## config.mk

```make
export PLATFORM = asap7
export DESIGN_NAME = alu_muldiv_seq_flat
export DESIGN_NICKNAME = d
export VERILOG_FILES = /design/src/rtl/alu_muldiv_seq_if.sv /design/src/rtl/alu_muldiv_seq.sv /design/src/flat_wrapper.sv
export SDC_FILE = /design/constraint.sdc
export NUM_CORES = 1
export LEC_CHECK = 0
export ABC_AREA = 1
export BUFFER_PORTS_ARGS = -buffer_cell BUFx2_ASAP7_75t_R
export CAP_MARGIN = 10
export CORE_UTILIZATION = 42
export CORNER = TC
export DETAILED_ROUTE_END_ITERATION = 10
export PLACE_DENSITY = 0.76
export RECOVER_POWER = 50
export REMOVE_ABC_BUFFERS = 1
export SETUP_SLACK_MARGIN = 20.0
export SYNTH_ARGS = -nofsm -noshare
export SYNTH_HDL_FRONTEND = slang
export SYNTH_SLANG_ARGS = --single-unit
```

## constraint.sdc

```tcl
# times in ps, capacitances in fF
create_clock -name clk -period 345 [get_ports clk]
set_clock_uncertainty 10 [all_clocks]
set_input_delay 69 -clock clk [delete_from_list [all_inputs] [get_ports clk]]
set_output_delay 69 -clock clk [all_outputs]
set_load 0.5 [all_outputs]
```

## src/rtl/alu_muldiv_seq_if.sv

```systemverilog
// Command/result bundle between the datapath controller and the multiply/divide sequencer.
interface alu_muldiv_seq_if #(
  parameter int WIDTH = 8
);
  logic             start;
  logic             op;
  logic [WIDTH-1:0] opa;
  logic [WIDTH-1:0] opb;
  logic             busy;
  logic             done;
  logic [WIDTH-1:0] result_hi;
  logic [WIDTH-1:0] result_lo;
  logic             div_by_zero;

  modport master (
    output start, op, opa, opb,
    input  busy, done, result_hi, result_lo, div_by_zero
  );

  modport slave (
    input  start, op, opa, opb,
    output busy, done, result_hi, result_lo, div_by_zero
  );
endinterface

```

## src/rtl/alu_muldiv_seq.sv

```systemverilog
// Unsigned 8x8 multiply / 8/8 divide sequencer, one pass of the shared ALU per clock.
//   state  | meaning
//   S_IDLE | waiting for start, ALU released
//   S_RUN  | one shift-add / restoring-subtract step per cycle, cnt 0..ITER-1
//   S_DONE | one-cycle done pulse, results held afterwards
module alu_muldiv_seq #(
  parameter int WIDTH = 8,
  parameter int ITER  = 8
) (
  input  logic             clk,
  input  logic             rst,
  alu_muldiv_seq_if.slave  cmd,
  output logic [WIDTH-1:0] alu_A,
  output logic [WIDTH-1:0] alu_B,
  output logic [2:0]       alu_acode,
  output logic [1:0]       alu_scode,
  output logic             alu_is_shift,
  output logic             alu_carry_in,
  output logic             alu_update_z_c,
  input  logic [WIDTH-1:0] alu_R,
  input  logic             alu_carry_out
);
  typedef enum logic [1:0] {S_IDLE, S_RUN, S_DONE} state_t;

  localparam int            CW       = $clog2(ITER);
  localparam logic [CW-1:0] CNT_LAST = CW'(ITER - 1);
  localparam logic [2:0]    AC_ADD   = 3'b000;
  localparam logic [2:0]    AC_SUB   = 3'b010;

  state_t           state, state_nxt;
  logic             op_q;
  logic [WIDTH-1:0] acc, lo, m;
  logic [WIDTH-1:0] acc_nxt, lo_nxt, s_div;
  logic             q_bit;
  logic [CW-1:0]    cnt;
  logic [WIDTH-1:0] res_hi, res_lo;
  logic             dbz;
  logic             div_zero_req;

  assign div_zero_req = cmd.op && (cmd.opb == '0);

  always_ff @(posedge clk) begin
    if (rst) state <= S_IDLE;
    else     state <= state_nxt;
  end

  always_comb begin
    state_nxt = state;
    case (state)
      S_IDLE:  if (cmd.start) state_nxt = div_zero_req ? S_DONE : S_RUN;
      S_RUN:   if (cnt == CNT_LAST) state_nxt = S_DONE;
      S_DONE:  state_nxt = S_IDLE;
      default: state_nxt = S_IDLE;
    endcase
  end

  // ALU drive and per-step datapath update; only registered state feeds the ALU operands.
  always_comb begin
    alu_A          = '0;
    alu_B          = '0;
    alu_acode      = AC_ADD;
    alu_update_z_c = 1'b0;
    s_div          = {acc[WIDTH-2:0], lo[WIDTH-1]};
    q_bit          = 1'b0;
    acc_nxt        = acc;
    lo_nxt         = lo;
    if (state == S_RUN) begin
      alu_update_z_c = 1'b1;
      if (op_q) begin
        alu_A     = s_div;
        alu_B     = m;
        alu_acode = AC_SUB;
        // acc[MSB] set means the shifted remainder exceeds WIDTH bits, so it always covers m
        q_bit     = acc[WIDTH-1] | alu_carry_out;
        acc_nxt   = q_bit ? alu_R : s_div;
        lo_nxt    = {lo[WIDTH-2:0], q_bit};
      end else begin
        alu_A   = acc;
        alu_B   = lo[0] ? m : '0;
        acc_nxt = {alu_carry_out, alu_R[WIDTH-1:1]};
        lo_nxt  = {alu_R[0], lo[WIDTH-1:1]};
      end
    end
  end

  always_ff @(posedge clk) begin
    if (rst) begin
      op_q   <= 1'b0;
      acc    <= '0;
      lo     <= '0;
      m      <= '0;
      cnt    <= '0;
      res_hi <= '0;
      res_lo <= '0;
      dbz    <= 1'b0;
    end else begin
      case (state)
        S_IDLE: begin
          if (cmd.start) begin
            op_q <= cmd.op;
            lo   <= cmd.opa;
            m    <= cmd.opb;
            acc  <= '0;
            cnt  <= '0;
            if (div_zero_req) begin
              res_hi <= cmd.opa;
              res_lo <= '1;
              dbz    <= 1'b1;
            end else begin
              res_hi <= '0;
              res_lo <= '0;
              dbz    <= 1'b0;
            end
          end
        end
        S_RUN: begin
          acc <= acc_nxt;
          lo  <= lo_nxt;
          cnt <= cnt + CW'(1);
          if (cnt == CNT_LAST) begin
            res_hi <= acc_nxt;
            res_lo <= lo_nxt;
            dbz    <= 1'b0;
          end
        end
        default: ;
      endcase
    end
  end

  assign cmd.busy        = (state != S_IDLE);
  assign cmd.done        = (state == S_DONE);
  assign cmd.result_hi   = res_hi;
  assign cmd.result_lo   = res_lo;
  assign cmd.div_by_zero = dbz;

  assign alu_scode    = 2'b00;
  assign alu_is_shift = 1'b0;
  assign alu_carry_in = 1'b0;
endmodule

```

## src/flat_wrapper.sv

```systemverilog
// flat-port wrapper written by rule: the top's interface ports become plain ports
module alu_muldiv_seq_flat 
#(
  parameter int WIDTH = 8,
  parameter int ITER  = 8
)
  (clk, rst, alu_A, alu_B, alu_acode, alu_scode, alu_is_shift, alu_carry_in, alu_update_z_c, alu_R, alu_carry_out, cmd_start, cmd_op, cmd_opa, cmd_opb, cmd_busy, cmd_done, cmd_result_hi, cmd_result_lo, cmd_div_by_zero);
  alu_muldiv_seq_if #(.WIDTH(WIDTH)) cmd_i ();
  input  logic clk;
  input  logic rst;
  output logic [WIDTH-1:0] alu_A;
  output logic [WIDTH-1:0] alu_B;
  output logic [2:0] alu_acode;
  output logic [1:0] alu_scode;
  output logic alu_is_shift;
  output logic alu_carry_in;
  output logic alu_update_z_c;
  input  logic [WIDTH-1:0] alu_R;
  input  logic alu_carry_out;
  input wire logic [$bits(cmd_i.start)-1:0] cmd_start;
  input wire logic [$bits(cmd_i.op)-1:0] cmd_op;
  input wire logic [$bits(cmd_i.opa)-1:0] cmd_opa;
  input wire logic [$bits(cmd_i.opb)-1:0] cmd_opb;
  output wire logic [$bits(cmd_i.busy)-1:0] cmd_busy;
  output wire logic [$bits(cmd_i.done)-1:0] cmd_done;
  output wire logic [$bits(cmd_i.result_hi)-1:0] cmd_result_hi;
  output wire logic [$bits(cmd_i.result_lo)-1:0] cmd_result_lo;
  output wire logic [$bits(cmd_i.div_by_zero)-1:0] cmd_div_by_zero;
  assign cmd_i.start = cmd_start;
  assign cmd_i.op = cmd_op;
  assign cmd_i.opa = cmd_opa;
  assign cmd_i.opb = cmd_opb;
  assign cmd_busy = cmd_i.busy;
  assign cmd_done = cmd_i.done;
  assign cmd_result_hi = cmd_i.result_hi;
  assign cmd_result_lo = cmd_i.result_lo;
  assign cmd_div_by_zero = cmd_i.div_by_zero;
  alu_muldiv_seq #(.WIDTH(WIDTH), .ITER(ITER)) u_core (.clk(clk), .rst(rst), .cmd(cmd_i), .alu_A(alu_A), .alu_B(alu_B), .alu_acode(alu_acode), .alu_scode(alu_scode), .alu_is_shift(alu_is_shift), .alu_carry_in(alu_carry_in), .alu_update_z_c(alu_update_z_c), .alu_R(alu_R), .alu_carry_out(alu_carry_out));
endmodule
```

* Word level (Yosys, flattened, before mapping)
Index checks and enable logic that the tools add are counted.
** Word-level totals
- Flip-flop bits (word level) :: 47
- Bits in latches :: 0
- Bits in writable memories :: 0
- ROM bits :: 0
- Bits of input ports :: 29
- Output and inout port bits :: 43
- Memories kept :: 0
** Operators by class
- Add/sub/neg operators :: 1
- Multipliers :: 0
- Divide/modulo/power cells :: 0
- Order comparisons :: 0
- Eq/ne operators :: 5
- Shifts and indexed selects :: 0
- Mux-type cells :: 33
- Bitwise operators :: 1
- Reduce and logical (&&, ||, !) cells :: 9
** Operator list (count)
- 8-bit 2-to-1 mux :: 16
- 8-bit case mux with 2 select lines :: 4
- 8-bit zero test :: 1
- 2-bit 2-to-1 mux :: 4
- 3-bit 2-to-1 mux :: 2
- 3-bit case mux with 2 select lines :: 1
- 2-bit AND reduction :: 3
- 1-bit 2-to-1 mux :: 4
- 2-bit inequality test (second input constant) :: 2
- 2-bit case mux with 2 select lines :: 1
- 2-bit nonzero test :: 2
- 3-bit by 1-bit adder with 3-bit output (second input constant) :: 1
- 3-bit equality test (second input constant) :: 1
- 3-bit AND reduction :: 1
- 2-bit by 1-bit equality test with 1-bit output (second input constant) :: 1
- 2-bit equality test (second input constant) :: 1
- 2-bit zero test :: 1
- 1-bit case mux with 2 select lines :: 1
- 1-bit logical AND :: 1
- 1-bit bitwise OR :: 1

* Depth between registers and ports, before layout
Gate-level depths: netlist of run 1.
- Depth after elaboration :: 5
- Gate-level depth with buffers :: 8

* Worst setup path before layout of run 1
Ideal clock, no wire load.
- Path kind :: flip-flop to output port
- Start point :: reg u_core.state[0]
- End point :: out alu_A[5]
- Arrival time :: 212.8 ps
- Required time :: 266.0 ps
- Setup slack :: 53.2 ps
- Cell stages (with the launch flop) :: 8
- Path buffers :: 2
- Cell sequence :: DFFHQNx1 INVx2 NAND2x1 INVx1 BUFx4f BUFx3 OA21x2 OA21x2
** Between the ends
- Word-level cells in the longest chain between the ends :: 2
** Ends and longest elaborated chain
- start, declared :: RTL line alu_muldiv_seq.sv:30 : state_t state, state_nxt;
- start signal, assigned :: RTL line alu_muldiv_seq.sv:44 : else state <= state_nxt;
- 2-bit by 1-bit equality test with 1-bit output :: RTL line alu_muldiv_seq.sv:67 : if (state == S_RUN) begin
- 8-bit 2-to-1 mux :: RTL line alu_muldiv_seq.sv:67
- end, declared :: RTL line flat_wrapper.sv:11 : output logic [WIDTH-1:0] alu_A;
Every way passes these cells.

* Final worst setup path of run 1
- Start point :: reg u_core.state[0]
- End point :: out alu_A[6]
The elaborated chain is that of the path after synthesis.

==> impl_metrics.yaml, run 1 <==
sta:
  finalHoldViolCount: 0
  slew_headroom_pct: 69.1
  fmax_ghz: 3.05
  period_needed_ps: 327
  rsz0062_at_grt: "true"
  setup_viol: 0
  worst_slew_pin_slew_ps: 98.9
  slew_violations: 0
  holdWs_ps: 22.8
  finalCritPeriodShare_pct: 94.9
logic_synthesis:
  synth_simple_gate_area_share_pct: 30.3
  synthAdderAreaFrac_pct: 0
  netlist_instances: 369
  synth_xor_area_share_pct: 0
  synth_seq_cells: 47
  yosysTopAreaCell: "DFFHQNx1"
  ys_types: 26
  synth_compound_area_share_pct: 27.1
  avgSynthCellArea_um2: 0.119
  synth_top_area_share_pct: 31.1
  ys_top_cells_by_area: "DFFHQNx1 31%, OAI21x1 12%, NAND2x1 7.0%"
  yosysSeqAreaShare_pct: 31.1
  ys_warn_count: 1
  synth_comb_area_leader: "simple AND/OR/NAND/NOR gates"
  netlist_area_um2: 44.0
power_and_ir_drop:
  combPwrFrac_pct: 33.7
  power.density_nw_per_um2: 7830
  pwr-share-seq_pct: 46.5
  ir_drop_v: 0.00310
  p_sw_share_pct: 33.2
  p_leak_nw: 44.3
  internal_power_uw: 267
  switchingPower_uw: 133
  pwr-share-clk_pct: 19.8
cells_and_area:
  multi_input_area_um2: 25.2
  diodes: 0
  final_common_cell: "BUFx2"
  layout-drive-gt1-share_pct: 42.0
  final_cells: 512
  fill_cells: 567
  final-seq-area_um2: 13.7
  nNetsFinal: 466
  layout_common_cells: "67 x BUFx2, 51 x INVx1, 46 x DFFHQNx1"
  syn2layout_area_growth_pct: 16.1
die:
  die-area_um2: 150
  die_y_um: 12.2
  core_um2: 102
  die_x_um: 12.2
  io-pin-count: 72
  start_util_pct: 43.2
  rows: 37
clock_tree:
  clock-sinks: 47
  htreeDepth: 2
  clk_latency_ps: 57
  path_clk_slew_ps: 41
  root_buffer: "BUFx2"
  numCtsBuffers: 5
  cts_tree: "done"
  hold_buffers: 0
  clk_path_buf_depth: 2
critical_path:
  start_kind: "flop"
  crit_arrival_ps: 248
  crit_type: "reg2out"
  cp_cell_sequence: "INVx1, NAND2x2, INVx3, BUFx6f, OA21x2, OA21x2, BUFx3"
  crit_path_max_fanout: 7
  critPathTopFamily: "buffers and inverters"
  critical_path_required_ps: 266
  crit_buf_inv: 4
  cp_slowest_cell: "DFFHQNx1"
  cp_slowest_stage_delay_ps: 61
  path_common_cell: "OA21x2"
  crit_path_end_kind: "primary output"
routing:
  drtIter0Drc: 61
  avgViaCountPerCell: 6.25
  dr_total_vias: 3200
  ant_nets: 0
  m2_length_um: 360
  drcViolationCount: 0
  drt_first_pass_iters: 3
  routedWlPerCell_um: 1.74
  wl_m4_um: 87
  wl_m3_um: 403
  wl_um: 889
job:
  drv_cap: 0
global_routing:
  grt_max_degree: 27
  track_usage_pct: 7.27
  grt_pass1_vias: 3049
  gr-total-overflow: 0
  grt_pass1_wl_um: 1420
run_status:
  status: "completed"
placed_design:
  gp_congestion: 0.550
  dp_hpwl_um: 678
  portBuffers: 65
  dp_cells: 495
hold_path:
  hold_class: "in2reg"
metal layers:
metal / global-route usage, % / up-vias / share of wire [%]
M5: 2.65 / 0 / 4.4
M2: 17.0 / 1679 / 40
M6: 0 / 0 / 0
M4: 2.35 / 45 / 9.8
M3: 13.6 / 168 / 45
M1: - / 1308 / -
M7: 0 / - / 0
cells in the mapped netlist, drive strengths merged:
cell type / number
AND3: 13
NAND3: 1
AND2: 33
BUF: 28
OAI21: 45
OA211: 12
INV: 54
AO21: 6
NOR3: 8
OA21: 29
OR3: 12
TIELO: 1
NAND2: 46
AOI21: 9
AOI211: 3
AOI221: 1
DFFHQN: 47
NOR2: 21
layout make-up:
type,instances,share of cell area (%)
multi-input cells,239,49.3
flip-flops and latches,47,26.8
repair buffers,84,13.1
inverters,54,4.74
well taps,74,4.22
clock buffers,8,1.31
tie cells,6,0.514
kinds of logic after synthesis:
family,Yosys count
and+or+nand+nor,134
DFF,47
AOI/OAI and AO/OA,105
buffers and inverters,82
other,1
sequential cells by signal, summed over array words and instances (netlist names):
signal and count:
u_core.m 8, u_core.acc 8, u_core.cmd.result_hi 8, u_core.state 2, u_core.lo 8, u_core.cnt 3
u_core.cmd.div_by_zero 1, u_core.cmd.result_lo 8, u_core.op_q 1
power by group through the flow:
stage,combinational (mW),clock (mW),sequential [mW]
after detailed placement,0.129,0,0.194
after floorplan,0.0966,0,0.195
after CTS,0.134,0.0791,0.186
after global routing,0.142,0.0845,0.187
after global placement,0.128,0,0.194
final,0.135,0.0790,0.186
path summary, 6_finish.rpt:
| kind | from | to | slack [ps] | cells past startpoint |
|---|---|---|---|---|
| min reg2reg | u_core.cmd.result_lo[1]$_SDFFE_PP0P_ | u_core.cmd.result_lo[1]$_SDFFE_PP0P_ | 55 | 3 |
| max | u_core.state[0]$_SDFFE_PP0P_ | alu_A[6] | 18 | 7 |
| max reg2reg | u_core.state[0]$_SDFFE_PP0P_ | u_core.cmd.result_hi[7]$_SDFFE_PP0P_ | 33 | 9 |
| min | rst | u_core.lo[0]$_SDFFE_PP0P_ | 23 | 2 |
repair_timing:
item	CTS	global route
gates resized for setup	11	11
setup buffers	5	3
endpoints found under the setup margin	17	19
pin swaps	0	4
cloned	1	0
per-stage QoR:
| stage | setup WS [ps] | util [%] | area, um2 | total power, mW | TNS (ps) |
|---|---|---|---|---|---|
| 2_1_floorplan | -177 | - | 41.6 | 0.292 | -5181 |
| 3_3_place_gp | 35.6 | 48.5 | 49.4 | 0.322 | 0 |
| 3_5_place_dp | 27.6 | 48.5 | 49.4 | 0.323 | 0 |
| 4_1_cts | 19.1 | 49.9 | 50.9 | 0.399 | 0 |
| 5_1_grt | 6.99 | 50.1 | 51.1 | 0.413 | 0 |
| 6_report | 17.6 | 50.1 | 51.1 | 0.400 | 0 |
(Power assumes the default switching activity.)
==> inputs of run 2 (changes only) <==
--- a/config.mk
+++ b/config.mk
@@ -8,6 +8,7 @@
 export ABC_AREA = 1
 export BUFFER_PORTS_ARGS = -buffer_cell BUFx2_ASAP7_75t_R
 export CAP_MARGIN = 10
+export CORE_ASPECT_RATIO = 1.2
 export CORE_UTILIZATION = 42
 export CORNER = TC
 export DETAILED_ROUTE_END_ITERATION = 10
@@ -15,6 +16,7 @@
 export RECOVER_POWER = 50
 export REMOVE_ABC_BUFFERS = 1
 export SETUP_SLACK_MARGIN = 20.0
+export SLEW_MARGIN = 20
 export SYNTH_ARGS = -nofsm -noshare
 export SYNTH_HDL_FRONTEND = slang
 export SYNTH_SLANG_ARGS = --single-unit
==> impl_metrics.yaml, run 2 (synthesis gave the netlist of run 1 again) <==
die:
  die_y_um: 13.2
  io-pin-count: 72
  die-area_um2: 150
  core_um2: 103
  start_util_pct: 42.8
  rows: 41
  die_x_um: 11.3
power_and_ir_drop:
  ir_drop_v: 0.00267
  combPwrFrac_pct: 32.7
  pwr-share-seq_pct: 44.9
  power.density_nw_per_um2: 8070
  finalPower_uw: 416
  switchingPower_uw: 136
  p_leak_nw: 44.9
  pwr-share-clk_pct: 22.5
  p_sw_share_pct: 32.7
  internal_power_uw: 280
cells_and_area:
  layout_common_cells: "59 x BUFx2, 51 x INVx1, 46 x DFFHQNx1"
  final_common_cell: "BUFx2"
  fill_cells: 563
  final_cells: 519
  final-seq-area_um2: 13.7
  diodes: 0
  design_area_um2: 51.5
  nNetsFinal: 466
  layout-drive-gt1-share_pct: 41.9
  syn2layout_area_growth_pct: 17.1
  multi_input_area_um2: 25.2
critical_path:
  cp_cell_sequence: "INVx2, BUFx2, BUFx3, OAI21x1, BUFx2, INVx1, NAND2x1, OA211x2"
  crit_arrival_ps: 364
  crit_type: "reg2reg"
  ff2ff_path_depth: 8
  crit_path_end_kind: "flop"
  cp_slowest_cell: "DFFHQNx1"
  crit_path_max_fanout: 17
  crit_buf_inv: 5
  critPathTopFamily: "buffers and inverters"
  reg2reg_to: "u_core.lo[1]$_SDFFE_PP0P_"
  path_common_cell: "BUFx2"
  critical_path_required_ps: 382
  start_kind: "flop"
  regToRegSetupSlack_ps: 18
  cp_slowest_stage_delay_ps: 62
  rr_startpoint: "u_core.state[0]$_SDFFE_PP0P_"
global_routing:
  grt_pass1_wl_um: 1470
  track_usage_pct: 7.59
  gr-total-overflow: 0
  grt_max_degree: 27
  grt_pass1_vias: 3155
routing:
  drcViolationCount: 0
  avgViaCountPerCell: 6.18
  drt_first_pass_iters: 4
  wl_um: 911
  routedWlPerCell_um: 1.76
  ant_nets: 0
  dr_total_vias: 3206
  drtIter0Drc: 83
sta:
  finalWorstSetupSlack_ps: 18.0
  worst_slew_pin_slew_ps: 97.0
  fmax_ghz: 3.06
  rsz0062_at_grt: "true"
  period_needed_ps: 327
  slew_headroom_pct: 69.7
  finalCritPeriodShare_pct: 94.8
  setup_viol: 0
  finalHoldViolCount: 0
  slew_violations: 0
  fin_tns_setup_ps: 0
hold_path:
  worstHoldPathCells: 2
  holdPathEnd: "u_core.lo[0]$_SDFFE_PP0P_"
  hold_class: "in2reg"
  hp-start: "rst"
clock_tree:
  clock-sinks: 47
  cts_tree: "done"
  clk_path_buf_depth: 2
  htreeDepth: 2
  clk_latency_ps: 58
  numCtsBuffers: 5
  path_clk_slew_ps: 28
  root_buffer: "BUFx4"
placed_design:
  dp_hpwl_um: 688
  placed_cell_area_um2: 49.7
  gp_congestion: 0.530
  dp_cells: 504
  portBuffers: 65
  preCtsSetupSlack_ps: 35.3
job:
  drv_cap: 0
run_status:
  status: "completed"
run 2: layer usage:
metal	up-vias	GRT usage, %	wire [um]
M7	-	0	0
M5	0	3.11	43
M1	1307	-	-
M2	1664	16.5	334
M3	180	15.4	462
M6	0	0	0
M4	55	2.04	71
run 2: area by class of cell:
cell class              instances  share of cell area, %
tie cells                       6                  0.509
flip-flops and latches         47                   26.6
multi-input cells             239                   48.9
repair buffers                 84                   13.1
inverters                      54                   4.70
clock inverters                 1                  0.198
clock buffers                   6                   1.39
well taps                      82                   4.64
run 2: per-stage QoR:
stage                     hold WS, ps  util (%)
final                            27.3      50.1
after global routing             26.1      50.1
after CTS                        24.5      49.8
after detailed placement         57.4      48.3
after global placement           56.7      48.3
after floorplan                  55.5         -
run 2: repair_timing:
action,4_1_cts,5_1_grt
setup endpoints to repair,18,17
pin swaps,0,1
hold buffers,0,0
cloned,1,1
gates resized for setup,8,18
setup buffers,4,2
run 2: power by group through the flow:
stage	sequential, mW	clock (mW)	combinational, mW
after floorplan	0.195	0	0.0966
after detailed placement	0.194	0	0.129
after global routing	0.187	0.0987	0.143
after global placement	0.194	0	0.128
after CTS	0.187	0.0948	0.134
final	0.187	0.0934	0.136
run 2: worst max path at each step:
stage,from,cells after the start,slack (ps),to
2_1_floorplan,u_core.state[1]$_SDFFE_PP0P_,6,-177,u_core.cmd.result_hi[0]$_SDFFE_PP0P_
3_3_place_gp,u_core.state[0]$_SDFFE_PP0P_,8,41,u_core.cmd.result_hi[4]$_SDFFE_PP0P_
3_5_place_dp,u_core.state[0]$_SDFFE_PP0P_,8,35,u_core.cmd.result_hi[5]$_SDFFE_PP0P_
4_1_cts,u_core.state[0]$_SDFFE_PP0P_,7,18,alu_A[6]
5_1_grt,u_core.state[0]$_SDFFE_PP0P_,8,11,u_core.lo[2]$_SDFFE_PP0P_
6_report,u_core.state[0]$_SDFFE_PP0P_,8,18,u_core.lo[1]$_SDFFE_PP0P_
run 2: worst register-to-register path: cells and delay by family, from the launching register on:
kind / cells / stage delay (ps)
and+or+nand+nor: 1 / 31
DFF: 1 / 62
buffers and inverters: 5 / 165
AOI/OAI and AO/OA: 2 / 48
==> inputs of run 3 (changes only) <==
--- a/config.mk
+++ b/config.mk
@@ -9,6 +9,7 @@
 export BUFFER_PORTS_ARGS = -buffer_cell BUFx2_ASAP7_75t_R
 export CAP_MARGIN = 10
 export CORE_ASPECT_RATIO = 1.2
+export CORE_MARGIN = 3
 export CORE_UTILIZATION = 42
 export CORNER = TC
 export DETAILED_ROUTE_END_ITERATION = 10
==> impl_metrics.yaml, run 3 (synthesis gave the netlist of run 1 again) <==
run_status:
  status: "completed"
cells_and_area:
  fill_cells: 560
  layout-drive-gt1-share_pct: 41.9
  syn2layout_area_growth_pct: 16.5
  diodes: 0
  layout_common_cells: "61 x BUFx2, 50 x INVx1, 46 x DFFHQNx1"
  final_common_cell: "BUFx2"
  nNetsFinal: 462
  final_core_util_pct: 51.1
  multi_input_area_um2: 25.3
  final-seq-area_um2: 13.7
sta:
  holdWs_ps: 25.6
  period_needed_ps: 331
  finalCritPeriodShare_pct: 95.8
  slew_headroom_pct: 70.8
  worst_slew_pin_slew_ps: 93.5
  fmax_ghz: 3.02
  setup_viol: 0
  finalHoldViolCount: 0
  fin_tns_setup_ps: 0
  finalWorstSetupSlack_ps: 14.4
  rsz0062_at_grt: "true"
  slew_violations: 0
critical_path:
  crit_type: "reg2out"
  cp_slowest_stage_delay_ps: 58
  crit_start: "u_core.state[0]$_SDFFE_PP0P_"
  critical_path_required_ps: 266
  reg2reg_to: "u_core.cmd.result_hi[6]$_SDFFE_PP0P_"
  crit_path_max_fanout: 6
  ff2ff_path_depth: 8
  regToRegSetupSlack_ps: 41
  cp_slowest_cell: "DFFHQNx1"
  rr_startpoint: "u_core.state[0]$_SDFFE_PP0P_"
  crit_end: "alu_A[7]"
  crit_arrival_ps: 252
  path_common_cell: "OA21x2"
  cp_cell_sequence: "INVx1, NAND2x2, INVx3, BUFx6f, OA21x2, OA21x2, BUFx3"
  crit_path_end_kind: "primary output"
  start_kind: "flop"
routing:
  ant_nets: 0
  drcViolationCount: 0
  routedWlPerCell_um: 2.08
  avgViaCountPerCell: 6.33
  drtIter0Drc: 44
  wl_um: 1070
  drt_first_pass_iters: 4
  dr_total_vias: 3253
global_routing:
  track_usage_pct: 4.79
  gr-total-overflow: 0
  grt_pass1_wl_um: 1620
  grt_pass1_vias: 3138
  grt_max_degree: 27
die:
  start_util_pct: 43.9
  core_um2: 100
  die-area_um2: 264
  rows: 40
  io-pin-count: 72
  die_y_um: 17.2
  die_x_um: 15.3
clock_tree:
  hold_buffers: 0
  clk_latency_ps: 59
  cts_tree: "done"
  root_buffer: "BUFx4"
  clk_path_buf_depth: 2
  numCtsBuffers: 5
  htreeDepth: 2
  clock-sinks: 47
  path_clk_slew_ps: 28
placed_design:
  gp_congestion: 0.539
  dp_hpwl_um: 855
  portBuffers: 65
  preCtsSetupSlack_ps: 45.0
power_and_ir_drop:
  p_leak_nw: 44.5
  power.density_nw_per_um2: 8070
  finalPower_uw: 414
  ir_drop_v: 0.00330
hold_path:
  worstHoldPathCells: 2
  hold_class: "in2reg"
job:
  drv_cap: 0
==> run 3: cell count changes in the layout (fill, tap and decap cells not counted), sizes merged <==
cell / change
INV: +1
BUF: -4
==> run 3: through the flow <==
step	cells	area [um2]
6_report	514	51.3
2_1_floorplan	346	41.6
3_3_place_gp	500	49.5
3_5_place_dp	500	49.5
4_1_cts	513	51.0
5_1_grt	514	51.3
==> run 3: layer usage <==
| layer | share of wire (%) | wire length (um) | track usage [%] |
|---|---|---|---|
| M2 | 34 | 360 | 9.09 |
| M3 | 48 | 513 | 9.47 |
| M4 | 10 | 110 | 2.12 |
| M5 | 7.7 | 82 | 2.69 |
| M6 | 0 | 0 | 0 |
| M7 | 0 | 0 | 0 |
==> run 3: area by class of cell <==
cell class                 count  area share [%]
clock buffer                   6            1.22
sequential                    47            26.8
inverter                      54            4.75
timing repair buffer          80            12.5
tie                            6           0.512
clock inverter                 2           0.370
tap                           80            4.55
multi-input combinational    239            49.3
==> run 3: critical path: cells and delay by family (launching register included) <==
kind | cells | cell delay, ps
AOI/OAI and AO/OA | 2 | 43
buffers and inverters | 4 | 75
DFF | 1 | 58
and+or+nand+nor | 1 | 15
==> run 3: report_power, final <==
group	internal [mW]	total (mW)	switching (mW)
clock network	0.0350	0.0919	0.0569
registers	0.180	0.187	0.00663
logic	0.0588	0.135	0.0765
==> run 3: worst min-delay path by stage <==
stage                            endpoint  slack, ps                        from
2_1_floorplan  u_core.cnt[1]$_SDFFE_PP0P_         56  u_core.cnt[1]$_SDFFE_PP0P_
3_3_place_gp   u_core.cnt[1]$_SDFFE_PP0P_         57  u_core.cnt[1]$_SDFFE_PP0P_
3_5_place_dp   u_core.cnt[1]$_SDFFE_PP0P_         57  u_core.cnt[1]$_SDFFE_PP0P_
4_1_cts         u_core.lo[0]$_SDFFE_PP0P_         24                         rst
5_1_grt         u_core.lo[0]$_SDFFE_PP0P_         23                         rst
6_report        u_core.lo[0]$_SDFFE_PP0P_         26                         rst
==> run 3: repair_timing <==
item | CTS | global route
gates resized for setup | 13 | 10
setup endpoints to repair | 17 | 17
gates cloned | 2 | 0
setup buffers | 3 | 1
pin swaps | 0 | 2
